<file path="config.mk">
export PLATFORM = asap7
export DESIGN_NAME = sparse_index_scanner
export DESIGN_NICKNAME = d
export VERILOG_FILES = /design/src/rtl/sparse_pkg.sv /design/src/rtl/sparse_index_scanner_first_one_param.sv /design/src/rtl/sparse_index_scanner.sv
export SDC_FILE = /design/constraint.sdc
export NUM_CORES = 1
export LEC_CHECK = 0
export BUFFER_PORTS_ARGS = -buffer_cell BUFx2_ASAP7_75t_R
export CAP_MARGIN = 20
export CORE_MARGIN = 2
export CORE_UTILIZATION = 59
export CORNER = BC
export CTS_CLUSTER_DIAMETER = 5
export CTS_CLUSTER_SIZE = 14
export DETAILED_ROUTE_END_ITERATION = 12
export GPL_ROUTABILITY_DRIVEN = 0
export PLACE_DENSITY = 0.84
export SYNTH_ARGS = -nofsm -noshare
export SYNTH_HDL_FRONTEND = slang
export SYNTH_SLANG_ARGS = --single-unit
</file>
<file path="constraint.sdc">
# times in ps, capacitances in fF
create_clock -name clk -period 255 [get_ports clk]
set_input_delay 0 -clock clk [delete_from_list [all_inputs] [get_ports clk]]
set_output_delay 0 -clock clk [all_outputs]
set_load 5 [all_outputs]
</file>
<file path="src/rtl/sparse_pkg.sv">
// Shared types for the sparse index scanner: FSM state encoding and index-width helper.
package sparse_pkg;

  typedef enum logic [1:0] {
    IDLE  = 2'd0,
    SCAN  = 2'd1,
    FLUSH = 2'd2
  } scan_state_t;

  // Index width for a WIDTH-bit mask; a 1-bit field is kept for degenerate widths.
  function automatic int addr_w(input int width);
    return (width > 1) ? $clog2(width) : 1;
  endfunction

endpackage

</file>
<file path="src/rtl/sparse_index_scanner_first_one_param.sv">
// Combinational priority encoder: index and one-hot of the lowest (or highest) set bit.
// Zero latency; no handshake, pure function of seq.
module first_one_param
  import sparse_pkg::*;
#(
  parameter int WIDTH     = 32,
  parameter bit MSB_FIRST = 1'b0,
  localparam int ADDR_W   = addr_w(WIDTH)
) (
  input  logic [WIDTH-1:0]  seq,
  output logic [ADDR_W-1:0] addr,
  output logic              has_ones,
  output logic [WIDTH-1:0]  one_hot
);

  always_comb begin
    addr    = '0;
    one_hot = '0;
    has_ones = |seq;
    // The last match in iteration order wins, so the loop direction picks the priority.
    if (MSB_FIRST) begin
      for (int i = 0; i < WIDTH; i++) begin
        if (seq[i]) begin
          addr    = i[ADDR_W-1:0];
          one_hot = '0;
          one_hot[i] = 1'b1;
        end
      end
    end else begin
      for (int i = WIDTH - 1; i >= 0; i--) begin
        if (seq[i]) begin
          addr    = i[ADDR_W-1:0];
          one_hot = '0;
          one_hot[i] = 1'b1;
        end
      end
    end
  end

endmodule

</file>
<file path="src/rtl/sparse_index_scanner.sv">
// Emits the index of every set bit of an accepted mask, one per cycle; first index the cycle after accept.
// Holds out_addr/out_last under out_ready=0; one bubble between masks. SPARSE_SCAN_MSB_FIRST_EN selects highest-first.
module sparse_index_scanner
  import sparse_pkg::*;
#(
  parameter int WIDTH   = 32,
  localparam int ADDR_W = addr_w(WIDTH)
) (
  input  logic              clk,
  input  logic              rst_n,
  input  logic              in_valid,
  output logic              in_ready,
  input  logic [WIDTH-1:0]  in_mask,
  output logic              out_valid,
  input  logic              out_ready,
  output logic [ADDR_W-1:0] out_addr,
  output logic              out_last,
  output logic              done
);

`ifdef SPARSE_SCAN_MSB_FIRST_EN
  localparam bit MSB_FIRST = 1'b1;
`else
  localparam bit MSB_FIRST = 1'b0;
`endif

  scan_state_t       state, state_nxt;
  logic [WIDTH-1:0]  mask_q;
  logic [ADDR_W-1:0] enc_addr;
  logic              enc_has_ones;
  logic [WIDTH-1:0]  enc_one_hot;

  first_one_param #(
    .WIDTH     (WIDTH),
    .MSB_FIRST (MSB_FIRST)
  ) u_enc (
    .seq      (mask_q),
    .addr     (enc_addr),
    .has_ones (enc_has_ones),
    .one_hot  (enc_one_hot)
  );

  always_ff @(posedge clk) begin
    if (!rst_n) begin
      state  <= IDLE;
      mask_q <= '0;
    end else begin
      state <= state_nxt;
      if (state == IDLE && in_valid) begin
        mask_q <= in_mask;
      end else if (out_valid && out_ready) begin
        mask_q <= mask_q & ~enc_one_hot;
      end
    end
  end

  always_comb begin
    state_nxt = state;
    in_ready  = 1'b0;
    out_valid = 1'b0;
    out_addr  = '0;
    out_last  = 1'b0;
    done      = 1'b0;
    case (state)
      IDLE: begin
        in_ready = 1'b1;
        if (in_valid) begin
          state_nxt = (in_mask != '0) ? SCAN : FLUSH;
        end
      end
      SCAN: begin
        out_valid = enc_has_ones;
        out_addr  = enc_addr;
        // Exactly one bit left when the remaining mask equals the selected one-hot.
        out_last  = enc_has_ones && (mask_q == enc_one_hot);
        if (out_ready && out_last) begin
          state_nxt = IDLE;
          done      = rst_n;
        end
      end
      FLUSH: begin
        done      = rst_n;
        state_nxt = IDLE;
      end
      default: state_nxt = IDLE;
    endcase
  end

endmodule

</file>
# Word-level counts from Yosys, hierarchy flattened
# Cells that the tools add are included.
# Widths: inputs -> output; s select.
dict set report totals {
  regBits 34
  input_bits 36
  output_inout_bits 9
  word_cells 94
}
dict set report op_classes {
  n_eq_ne 5
  muxes 76
  bitwise 2
  n_reduce_logical 9
}
# operator count
set op_table {}
lappend op_table {{$mux 32} 34}
lappend op_table {{$mux 5} 33}
lappend op_table {{$and 32x32->32} 1}
lappend op_table {{$eq 32x32->1} 1}
lappend op_table {{$not 32->32} 1}
lappend op_table {{$reduce_bool 32->1} 1}
lappend op_table {{$reduce_or 32->1} 1}
lappend op_table {{$mux 2} 3}
lappend op_table {{$logic_and 1x1->1} 4}
lappend op_table {{$mux 1} 4}
lappend op_table {{$ne 2x2->1 const B} 2}
lappend op_table {{$pmux 2 s2} 1}
lappend op_table {{$eq 2x1->1 const B} 1}
lappend op_table {{$eq 2x2->1 const B} 1}
lappend op_table {{$logic_not 2->1} 1}
lappend op_table {{$pmux 1 s2} 1}
lappend op_table {{$reduce_and 2->1} 1}
lappend op_table {{$reduce_bool 2->1} 1}

# Longest topological paths before layout
# Gate-level depths: netlist of the first run.
dict set report depth {
  ltp_word 37
  depth_mapped 10
  mapped_depth_nobuf 6
}

# By module
# From an unflattened synthesis of the first run, not the netlist that was laid out.
dict set report hier_totals {
  cells_unflattened 422
  area_unflattened_um2 47.239
}
# mod instances cells_per_inst area_per_inst_um2 seq_area_each_um2
set modules_own_cells {}
lappend modules_own_cells {sparse_index_scanner 1 293 36.013 9.914}
lappend modules_own_cells {first_one_param 1 129 11.227 0.000}

# Least setup slack after synthesis of the first run
# OpenSTA, ideal clock, no wires.
dict set report synth_path {
  kind {reg-to-reg}
  startpoint {register mask_q[5]}
  endpoint {register mask_q[30]}
  setup_ps 15.1
  t_arrival_ps 230.5
  t_required_ps 239.9
  slack_ps 9.5
  stages_incl_launch_ff 10
  path_buffers 3
  period_less_slack_ps 245.5
  path_cell_list {DFFHQNx1 -> AND4x1 -> BUFx3 -> AND4x1 -> BUFx6f -> AO31x2 -> OA21x2 -> BUFx4f -> AND2x2 -> OA21x2}
}
dict set report synth_between {
  elab_chain_len 10
  word_cells_on_any_way 14
  cone_classes {mux: 9; bitwise: 2; reduce/logical: 3}
}
# item line_no
set synth_lines {}
lappend synth_lines {{start, declared} sparse_index_scanner.sv:28} ;# logic [WIDTH-1:0] mask_q;
lappend synth_lines {{start signal, assigned} sparse_index_scanner.sv:50} ;# mask_q <= in_mask;
lappend synth_lines {{start signal, assigned} sparse_index_scanner.sv:52} ;# mask_q <= mask_q & ~enc_one_hot;
lappend synth_lines {{$mux 32 (6 in a row)} sparse_index_scanner_first_one_param.sv:31} ;# if (seq[i]) begin
lappend synth_lines {{$not 32->32} sparse_index_scanner.sv:52}
lappend synth_lines {{$and 32x32->32} sparse_index_scanner.sv:52}
lappend synth_lines {{$mux 32} sparse_index_scanner.sv:51} ;# end else if (out_valid && out_ready) begin
lappend synth_lines {{$mux 32} sparse_index_scanner.sv:49} ;# if (state == IDLE && in_valid) begin
# Several ways; a longest one is shown, not always the timed one. The select of a mux whose other input is x is not followed.
# A chain may end at the register's enable or synchronous reset.

# Worst setup path after layout of the first run
dict set report layout_path {
  startpoint {register mask_q[1]}
  endpoint {output port done}
}
dict set report layout_between {
  elab_chain_len 7
  word_cells_on_any_way 8
  cone_classes {eq/ne: 1; mux: 4; reduce/logical: 3}
}
# item line_no
set layout_lines {}
lappend layout_lines {{$mux 32 (2 in a row)} sparse_index_scanner_first_one_param.sv:31}
lappend layout_lines {{$eq 32x32->1} sparse_index_scanner.sv:75} ;# out_last = enc_has_ones && (mask_q == enc_one_hot);
lappend layout_lines {{$logic_and 1x1->1 *} sparse_index_scanner.sv:75}
lappend layout_lines {{$logic_and 1x1->1 *} sparse_index_scanner.sv:76} ;# if (out_ready && out_last) begin
lappend layout_lines {{$mux 1 *} sparse_index_scanner.sv:76}
lappend layout_lines {{$pmux 1 s2 *} sparse_index_scanner.sv:64} ;# case (state)
lappend layout_lines {{end, declared} sparse_index_scanner.sv:18} ;# output logic done
# Every way passes the cells marked *; elsewhere a longest branch is shown, timed or not.

==> run summary, run 1 <==
num ports: 45
busiest grt layer: M3
Hold Path Class: input port to flop
Clk pin slew, worst setup/hold paths: 26 ps
clk_skew: 3.692 ps
max frequency: 3.496 GHz
vias post-DR: 4,709
Die Ht: 12.49 um
cell taking the most area after synthesis: DFFHQNx1
synthesis warning total: 1
commonest cells in the netlist: 41 x INVx1, 36 x AO21x1, 34 x DFFHQNx1, 29 x NAND2x1, 26 x OA21x2
final wirelength: 1386 um
CTS Buf Count: 5
Slowest-stage cell, CP: DFFHQNx1
Vias/cell: 8.175
Crit Path Class: flop to output port
die area: 156.0 um2
worst reg2reg path depth: 8
Seq/Total Area, Yosys: 0.2330
VDD IR max: 0.003823 V
global-route wire length before repair: 1981 um
Synth Cell Area: 42.54 um2
min Tclk post-route: 286.0 ps
library cells used by synthesis: 32
antenna cell count: 0
vias in the first global route: 4,001
Detailed Route Iter0 Violations: 165
Mapped Nets: 407
DRC: 0
CP bufs+invs: 2
GR M4 Demand/Resource: 0.04425
Die X-Extent: 12.49 um
LEAKAGE: 36.61 nW
crit start category: flop
dpl hpwl: 895.7 um
Synth Flop Type: DFFHQNx1
Critical Path, Cell by Cell: AND4x1 -> BUFx3 -> AND4x2 -> AO21x1 -> AND5x1 -> AND5x2 -> AO32x2 -> BUFx6f
worst setup path endpoint: done
crit path max fanout: 5
1st-pass router iterations: 4
fillers: 261
M3 Track Usage GR: 0.2032
Critical Path Start: mask_q[1]
Worst Max-Slew Pin Slew: 114.3 ps
Post-Syn Area per Cell: 0.1147 um2
wl on M2: 386 um
GR M2 Demand/Resource: 0.2020
share of layout cells above drive strength 1: 0.5019
gr ovfl total: 0
WP data arrival: 286 ps
wire length on M3: 668 um
worst r2r dst: mask_q[18]
max cap viols: 0
family with the most delay on the worst path: simple AND/OR/NAND/NOR gates
register area: 9.914 um2
CTS tree: built
ys async rst share: 0
Mapped Cells: 371
Finish-stage setup viols: 5
outcome: complete, but fails checks
DR WL M4: 250 um
Root Buffer Master: BUFx2
# nets final: 551
multi-input logic area: 28.81 um2
synthesis-stage register bit count: 34
failing checks: negative setup slack
GRT Util Overall: 0.09875
final setup TNS: -64.02 ps
Clock Latency Late Sink: 40 ps
crit end category: output port
# clock sinks: 34
CP Depth: 8
most frequent cell after synthesis: INVx1
largest cells by area after synthesis: DFFHQNx1 23%, AO21x1 7.4%, OA21x2 6.2%, NAND2x1 6.0%, AND4x1 5.0%
WL/cell: 2.406 um
Setup WS post-layout: -31.04 ps
Critical Path Max Stage Delay: 43 ps
core area: 68.23 um2
RSZ-0062 raised after global routing: yes
CTS Buffer Depth: 2
max_slew headroom: 0.6427
Req. time, crit path: 255 ps
Crit Reg-Reg Startpoint: mask_q[11]
largest net degree at the start of global routing: 34
final hold vios: 0
starting density of the core: 0.6235
PortBufs: 44
Setup WS pre-CTS: 3.659 ps
synthesis-to-finish area growth: 32.28%
Reg2Reg Setup Slack: -0.7 ps
Rows: 30
top cell type's share of synthesized area: 0.2330
Slew Viols, Final: 0
final worst-path cycle share: 1.122
htree depth: 2
pwr dens: 13,900 nW/um2
antenna-violating nets left: 0
## cell usage in the layout, fill, tap and decap left out, types with 8 or more instances in the layout
master    count
BUFx2       115
BUFx3        49
INVx1        41
AO21x1       36
DFFHQNx1     34
NAND2x1      29
OA21x2       27
AND2x2       23
AND3x1       22
AND4x1       20
AO32x1       18
OA211x2      15
AOI21x1       9
OAI21x1       8
NOR2x1        8
## tightest hold or removal path, delay by kind of cell
family,cells,cell delay (ps)
compound gates,1,16
buf+inv,3,37
## registers in the layout, summed over array words and instances, names as in the netlist
| register | cells |
|---|---|
| state | 2 |
| mask_q | 32 |
## power breakdown
part | internal (W) | switching, W | leakage, nW | total, W
Sequential | 0.000220 | 0.0000105 | 5.51 | 0.000231
Clock | 0.0000673 | 0.0000740 | 0.576 | 0.000141
Combinational | 0.000205 | 0.000205 | 30.5 | 0.000410
## per-layer routing
metal / vias up / share of wire
M6: 0 / 0
M5: 0 / 0.058
M2: 2348 / 0.28
M1: 1674 / -
M7: - / 0
M3: 596 / 0.48
M4: 91 / 0.18
## metrics by stage
stage,area [um2],instances,util,hold slack (ps),total power (W)
floorplan,42.54,371,-,4.844,0.0005184
global placement,48.83,488,0.7156,17.69,0.0005877
detailed placement,48.83,488,0.7156,18.09,0.0005920
CTS,55.29,567,0.8103,0.1836,0.0007539
global route,56.28,576,0.8248,0.3047,0.0007952
finish,56.28,576,0.8248,0.2125,0.0007821
## cell type report
cell class,count,area share
Multi-Input combinational cell,268,0.5119
Timing Repair Buffer,165,0.2350
Sequential cell,34,0.1762
Inverter,41,0.03187
Tap cell,60,0.03109
Clock buffer,8,0.01399
## cells by family (layout without fill, tap and decap cells)
group	count (synthesis)	after routing	synth area share
AOI/OAI and AO/OA	128	130	0.3424
adders and majority gates	3	3	0.009253
buffers and inverters	72	214	0.1042
DFF	34	34	0.2330
and+or+nand+nor	134	135	0.3112
## worst min path at each step
| stage | startpoint | to | slack (ps) | depth (start not counted) |
|---|---|---|---|---|
| floorplan | in_mask[2] | mask_q[2] | 5 | 2 |
| global placement | in_mask[3] | mask_q[3] | 18 | 2 |
| detailed placement | in_mask[9] | mask_q[9] | 18 | 2 |
| CTS | in_mask[15] | mask_q[15] | 0.2 | 3 |
| global route | in_mask[10] | mask_q[10] | 0.3 | 5 |
| finish | in_mask[12] | mask_q[12] | 0.2 | 4 |
## timing repair
item                       4_1_cts  5_1_grt
hold buffers                    64        2
setup buffers                    6        4
cloned                           1        3
pin swaps                       11       13
setup endpoints to repair        2       32
resized for setup               10        5
hold endpoints to repair        32        2
Note: power is estimated with default switching activity, not from simulation.
==> inputs of run 2 (changes only) <==
CELL_PAD_IN_SITES_DETAIL_PLACEMENT = 1   (was not set)
CELL_PAD_IN_SITES_GLOBAL_PLACEMENT = 2   (was not set)
CORE_UTILIZATION = 40   (was 59)
PLACE_DENSITY = 0.89   (was 0.84)
clock period = 357 ps   (was 255 ps; I/O delays follow)
==> run 2 against run 1 <==
Compared with the run above:
- setup slack better by 51 ps
- total power decreased by 37%
- clock-buffer cell count decreased by 1
- the flow now finishes without violations
- first-iteration DRC count decreased by 42%
- critical path depth stayed put
- worst hold slack lost 0.11 ps
- critical endpoint unchanged
==> run summary, run 2 (synthesis results as in run 1) <==
GRT Util Overall: 0.07441 (-0.02434)
final worst-path cycle share: 0.9429
Most flops, register: mask_q
antenna-violating nets left: 0 (unchanged)
Setup Fix Bufs, Post-CTS: 0 (-6)
pwr dens: 9542 nW/um2 (-31%)
final setup TNS: 0 ps (+64.02 ps)
global-route wire length before repair: 2006 um (+1.3%)
placed insts: 465 (-4.7%)
final wirelength: 1299 um (-6.3%)
Detailed Route Iter0 Violations: 96 (-42%)
antenna cell count: 0 (unchanged)
utilization after layout: 0.5004 (-0.3244)
Clock Latency Late Sink: 39 ps (about the same)
CTS Buffer Depth: 2 (unchanged)
combinational fraction of design power: 0.480 (-0.044)
largest net degree at the start of global routing: 35 (+2.9%)
fin cells: 539 (-6.4%)
clk_skew: 3.779 ps (+0.08751 ps)
outcome: completed
CTS tree: built
core area: 102.5 um2 (+50%)
wire length on M3: 628 um (-6.0%)
min Tclk post-route: 336.6 ps
Worst Max-Slew Pin Slew: 135.7 ps (+21.34 ps)
Seq pwr share: 0.365 (+0.070)
1st-pass router iterations: 4 (unchanged)
Finish-stage setup viols: 0 (-5)
wl on M2: 513 um (+33%)
critical path's most frequent cell: AND4x1
WL/cell: 2.410 um (+0.16%)
Die X-Extent: 14.31 um (+15%)
max frequency: 2.971 GHz
htree depth: 2 (unchanged)
Die Ht: 14.31 um (+15%)
DR WL M4: 118 um (-53%)
Crit Path Class: flop to output port
max cap viols: 0 (unchanged)
crit path max fanout: 16 (+11)
Slew Viols, Final: 0 (unchanged)
crit start category: flop
vias in the first global route: 3,842 (-4.0%)
Largest regs: mask_q: 32 flops, state: 2 flops
CTS Buf Count: 5 (unchanged)
PortBufs: 44 (unchanged)
synthesis-to-finish area growth: 20.56%
Hold Path Class: input port to flop
Slowest-stage cell, CP: DFFHQNx1
Req. time, crit path: 357 ps (+102 ps)
gr ovfl total: 0 (unchanged)
CP bufs+invs: 2 (unchanged)
final hold vios: 0 (unchanged)
# nets final: 501 (-9.1%)
crit end category: output port
commonest non-fill, non-tap cell in the layout: BUFx2
die area: 204.9 um2 (+31%)
Clk pin slew, worst setup/hold paths: 24 ps (-2 ps)
VDD IR max: 0.002351 V (-39%)
max_slew headroom: 0.5760 (-0.06668)
Rows: 37 (+23%)
# clock sinks: 34 (unchanged)
starting density of the core: 0.4151 (-0.2084)
vias post-DR: 4,081 (-13%)
max reg flops: 32 (unchanged)
RSZ-0062 raised after global routing: no
Vias/cell: 7.571 (-7.4%)
Psw: 0.0001881 W (-35%)
Root Buffer Master: BUFx2
Design Power: 0.0004894 W (-37%)
Critical Path Max Stage Delay: 59 ps (+16 ps)
share of layout cells above drive strength 1: 0.4473 (-0.05463)
family with the most delay on the worst path: simple AND/OR/NAND/NOR gates
switching share of power: 0.3844 (+0.01446)
dpl hpwl: 931.2 um (+4.0%)
commonest cells after routing, fill and taps aside: 118 x BUFx2, 41 x INVx1, 36 x AO21x1
WHS: 0.1054 ps (-0.1071 ps)
LEAKAGE: 30.88 nW (-16%)
DRC: 0 (unchanged)
Critical Path, Cell by Cell: AND4x1 -> AND4x2 -> BUFx3 -> AO21x1 -> AND5x1 -> AND4x1 -> AO32x2 -> BUFx2
Clock Power Share: 0.155 (-0.026)
WP data arrival: 337 ps (+51 ps)
internal power: 0.0003013 W (-39%)
num ports: 45 (unchanged)
-- run 2: changes by cell type in the layout (fill, tap and decap cells not counted), sizes merged --
cell,delta
OAI21,-1
NOR2,-1
BUF,-48
OA21,-1
-- run 2: worst register-to-register path: stages, from the launching register on --
cell      delay, ps
DFFHQNx1         59
AND4x1           49
AND4x2           52
AO31x2           32
NOR2x2           35
AO32x1           46
BUFx2            14
OA21x2           16
-- run 2: through the flow --
| stage | setup slack (ps) | area (um2) |
|---|---|---|
| 2_1_floorplan | 111.5 | 42.54 |
| 3_3_place_gp | 55.80 | 45.88 |
| 3_5_place_dp | 51.41 | 45.88 |
| 4_1_cts | 4.966 | 51.21 |
| 5_1_grt | 11.23 | 51.29 |
| 6_report | 20.38 | 51.29 |
-- run 2: routing by layer --
layer / track usage / vias to the layer above / share of wire
M1: - / 1568 / -
M6: 0 / 0 / 0
M2: 0.1698 / 2224 / 0.39
M7: 0 / - / 0
M4: 0.02064 / 38 / 0.091
M3: 0.1483 / 251 / 0.48
M5: 0.02111 / 0 / 0.029
-- run 2: path summary, 6_finish.rpt --
path          startpoint         end  slack, ps  cells after the start
min          in_mask[16]  mask_q[16]        0.1                      5
min reg2reg   mask_q[18]  mask_q[18]         52                      1
max reg2reg    mask_q[4]  mask_q[23]         56                      7
max            mask_q[4]        done         20                      8
-- run 2: cell type report --
cell class                      instances  area, um2
Clock buffer                            7     0.5103
Fill cell                             781      51.21
Inverter                               41      1.793
Multi-Input combinational cell        265      28.21
Sequential cell                        34      9.914
Tap cell                               74      2.158
Timing Repair Buffer                  118      8.704
-- run 2: what timing repair did --
item | 4_1_cts | 5_1_grt
hold buffers | 66 | 1
hold endpoints to repair | 32 | 1
resized for setup | 0 | 1
setup endpoints to repair | 0 | 1
-- run 2: power by group through the flow --
stage | combinational, W | clock (W) | sequential [W]
3_3_place_gp | 0.000215 | 0 | 0.000184
6_report | 0.000235 | 0.0000756 | 0.000179
4_1_cts | 0.000233 | 0.0000765 | 0.000179
2_1_floorplan | 0.000198 | 0 | 0.000172
5_1_grt | 0.000244 | 0.0000805 | 0.000180
3_5_place_dp | 0.000216 | 0 | 0.000184
==> inputs of run 3 (changes only) <==
CELL_PAD_IN_SITES_GLOBAL_PLACEMENT = 1   (was 2)
CORE_UTILIZATION = 49   (was 40)
==> run 3 against run 2 <==
Compared with the run above:
- wire length increased by 12%
- setup slack got worse by 3.3 ps
- register-to-register slack got worse by 6 ps
- sequential share of layout area about the same
- final cell count decreased by 1.3%
- non-clock buffer count unchanged
- maximum frequency decreased by 0.98%
- critical endpoint unchanged
==> run summary, run 3 (synthesis results as in run 1) <==
VDD IR max: 0.002462 V (+4.7%)
Vias/cell: 8.303 (+9.7%)
largest net degree at the start of global routing: 35 (unchanged)
WHS: 1.283 ps (+1.178 ps)
Die Ht: 13.32 um (-7.0%)
gr ovfl total: 0 (unchanged)
Setup Fix Bufs, Post-CTS: 0 (unchanged)
antenna-violating nets left: 0 (unchanged)
Hold Path Class: input port to flop
starting density of the core: 0.5171 (+0.1020)
GRT Util Overall: 0.09542 (+0.02101)
core area: 82.27 um2 (-20%)
synthesis-to-finish area growth: 20.63% (about the same)
die area: 177.4 um2 (-13%)
global-route wire length before repair: 2188 um (+9.1%)
placed insts: 456 (-1.9%)
pwr dens: 10,150 nW/um2 (+6.3%)
RSZ-0062 raised after global routing: no
wire length on M3: 760 um (+21%)
Most flops, register: mask_q
LEAKAGE: 31.09 nW (+0.69%)
final worst-path cycle share: 0.9523 (+0.009381)
Finish-stage setup viols: 0 (unchanged)
Clk pin slew, worst setup/hold paths: 26 ps (+2 ps)
fin cells: 532 (-1.3%)
crit path max fanout: 15 (-1)
Largest regs: mask_q: 32 flops, state: 2 flops
vias post-DR: 4,417 (+8.2%)
antenna cell count: 0 (unchanged)
max reg flops: 32 (unchanged)
CTS tree: built
htree depth: 2 (unchanged)
CTS Buf Count: 5 (unchanged)
# nets final: 501 (unchanged)
Worst Max-Slew Pin Slew: 138.3 ps (+2.629 ps)
share of layout cells above drive strength 1: 0.4485 (+0.001186)
outcome: completed
final hold vios: 0 (unchanged)
final setup TNS: 0 ps (unchanged)
commonest cells after routing, fill and taps aside: 118 x BUFx2, 41 x INVx1, 36 x AO21x1
Clock Latency Late Sink: 40 ps (about the same)
WL/cell: 2.744 um (+14%)
placed cell area: 45.56 um2 (-0.70%)
Crit Path Class: flop to output port
num ports: 45 (unchanged)
final wirelength: 1460 um (+12%)
Req. time, crit path: 357 ps (about the same)
vias in the first global route: 3,958 (+3.0%)
clk_skew: 3.644 ps (-0.1348 ps)
min Tclk post-route: 340.0 ps (+3.349 ps)
Root Buffer Master: BUFx2
max cap viols: 0 (unchanged)
max_slew headroom: 0.5678 (-0.008215)
Final Cell Area: 51.32 um2 (about the same)
Rows: 33 (-11%)
crit start category: flop
Die X-Extent: 13.32 um (-7.0%)
crit end category: output port
Slew Viols, Final: 0 (unchanged)
wl on M2: 457 um (-11%)
WP data arrival: 340 ps (+3 ps)
max frequency: 2.941 GHz (-0.98%)
CTS Buffer Depth: 2 (unchanged)
dpl hpwl: 925.4 um (-0.62%)
commonest non-fill, non-tap cell in the layout: BUFx2
DRC: 0 (unchanged)
PortBufs: 44 (unchanged)
DR WL M4: 185 um (+57%)
# clock sinks: 34 (unchanged)
1st-pass router iterations: 4 (unchanged)
Detailed Route Iter0 Violations: 153 (+59%)
-- run 3: changes by cell type in the layout (fill, tap and decap cells not counted), sizes merged --
cell  previous run  this run
BUF            125       126
-- run 3: cell type report --
class / count / area [um2]
multi-input combinational: 265 / 28.21
timing repair buffer: 118 / 8.690
clock buffer: 8 / 0.7873
fill: 678 / 30.95
inverter: 41 / 1.793
sequential: 34 / 9.914
tap: 66 / 1.925
-- run 3: final timing paths --
kind                             startpoint         end  slack (ps)  cells past startpoint
worst max register to register    mask_q[4]  mask_q[23]          49                      7
worst max-delay path              mask_q[4]        done          17                      7
worst min register to register   mask_q[18]  mask_q[18]          52                      1
worst min-delay path            in_mask[16]  mask_q[16]           1                      5
-- run 3: repair_timing --
item                       in CTS  in global routing
setup endpoints to repair       0                  2
hold buffers                   66                  2
hold endpoints to repair       32                  2
gates resized for setup         0                  1
-- run 3: worst max-delay path: stages (launching register included) --
cell and delay (ps):
DFFHQNx1 60, AND4x1 49, AND4x2 50, AO33x2 30
AND5x2 30, AND5x2 32, AO32x2 23, BUFx2 20
-- run 3: per-stage QoR --
step	power, W	setup slack (ps)	utilization
5_1_grt	0.0005307	8.821	0.6238
3_3_place_gp	0.0003956	58.84	0.5538
2_1_floorplan	0.0003703	111.5	-
6_report	0.0005207	17.03	0.6238
3_5_place_dp	0.0003986	55.18	0.5538
4_1_cts	0.0005103	7.083	0.6218
-- run 3: per-layer routing --
layer / share of wire / GRT usage / vias up
M1: - / - / 1569
M7: 0 / 0 / -
M4: 0.13 / 0.02859 / 59
M2: 0.31 / 0.1927 / 2398
M5: 0.039 / 0.02632 / 0
M6: 0 / 0 / 0
M3: 0.52 / 0.2108 / 391
-- run 3: report_power, final --
part / internal (W) / total, W / switching [W] / leakage (nW)
logic: 0.000118 / 0.000240 / 0.000122 / 25.0
clock network: 0.0000480 / 0.000101 / 0.0000527 / 0.576
registers: 0.000157 / 0.000180 / 0.0000230 / 5.51
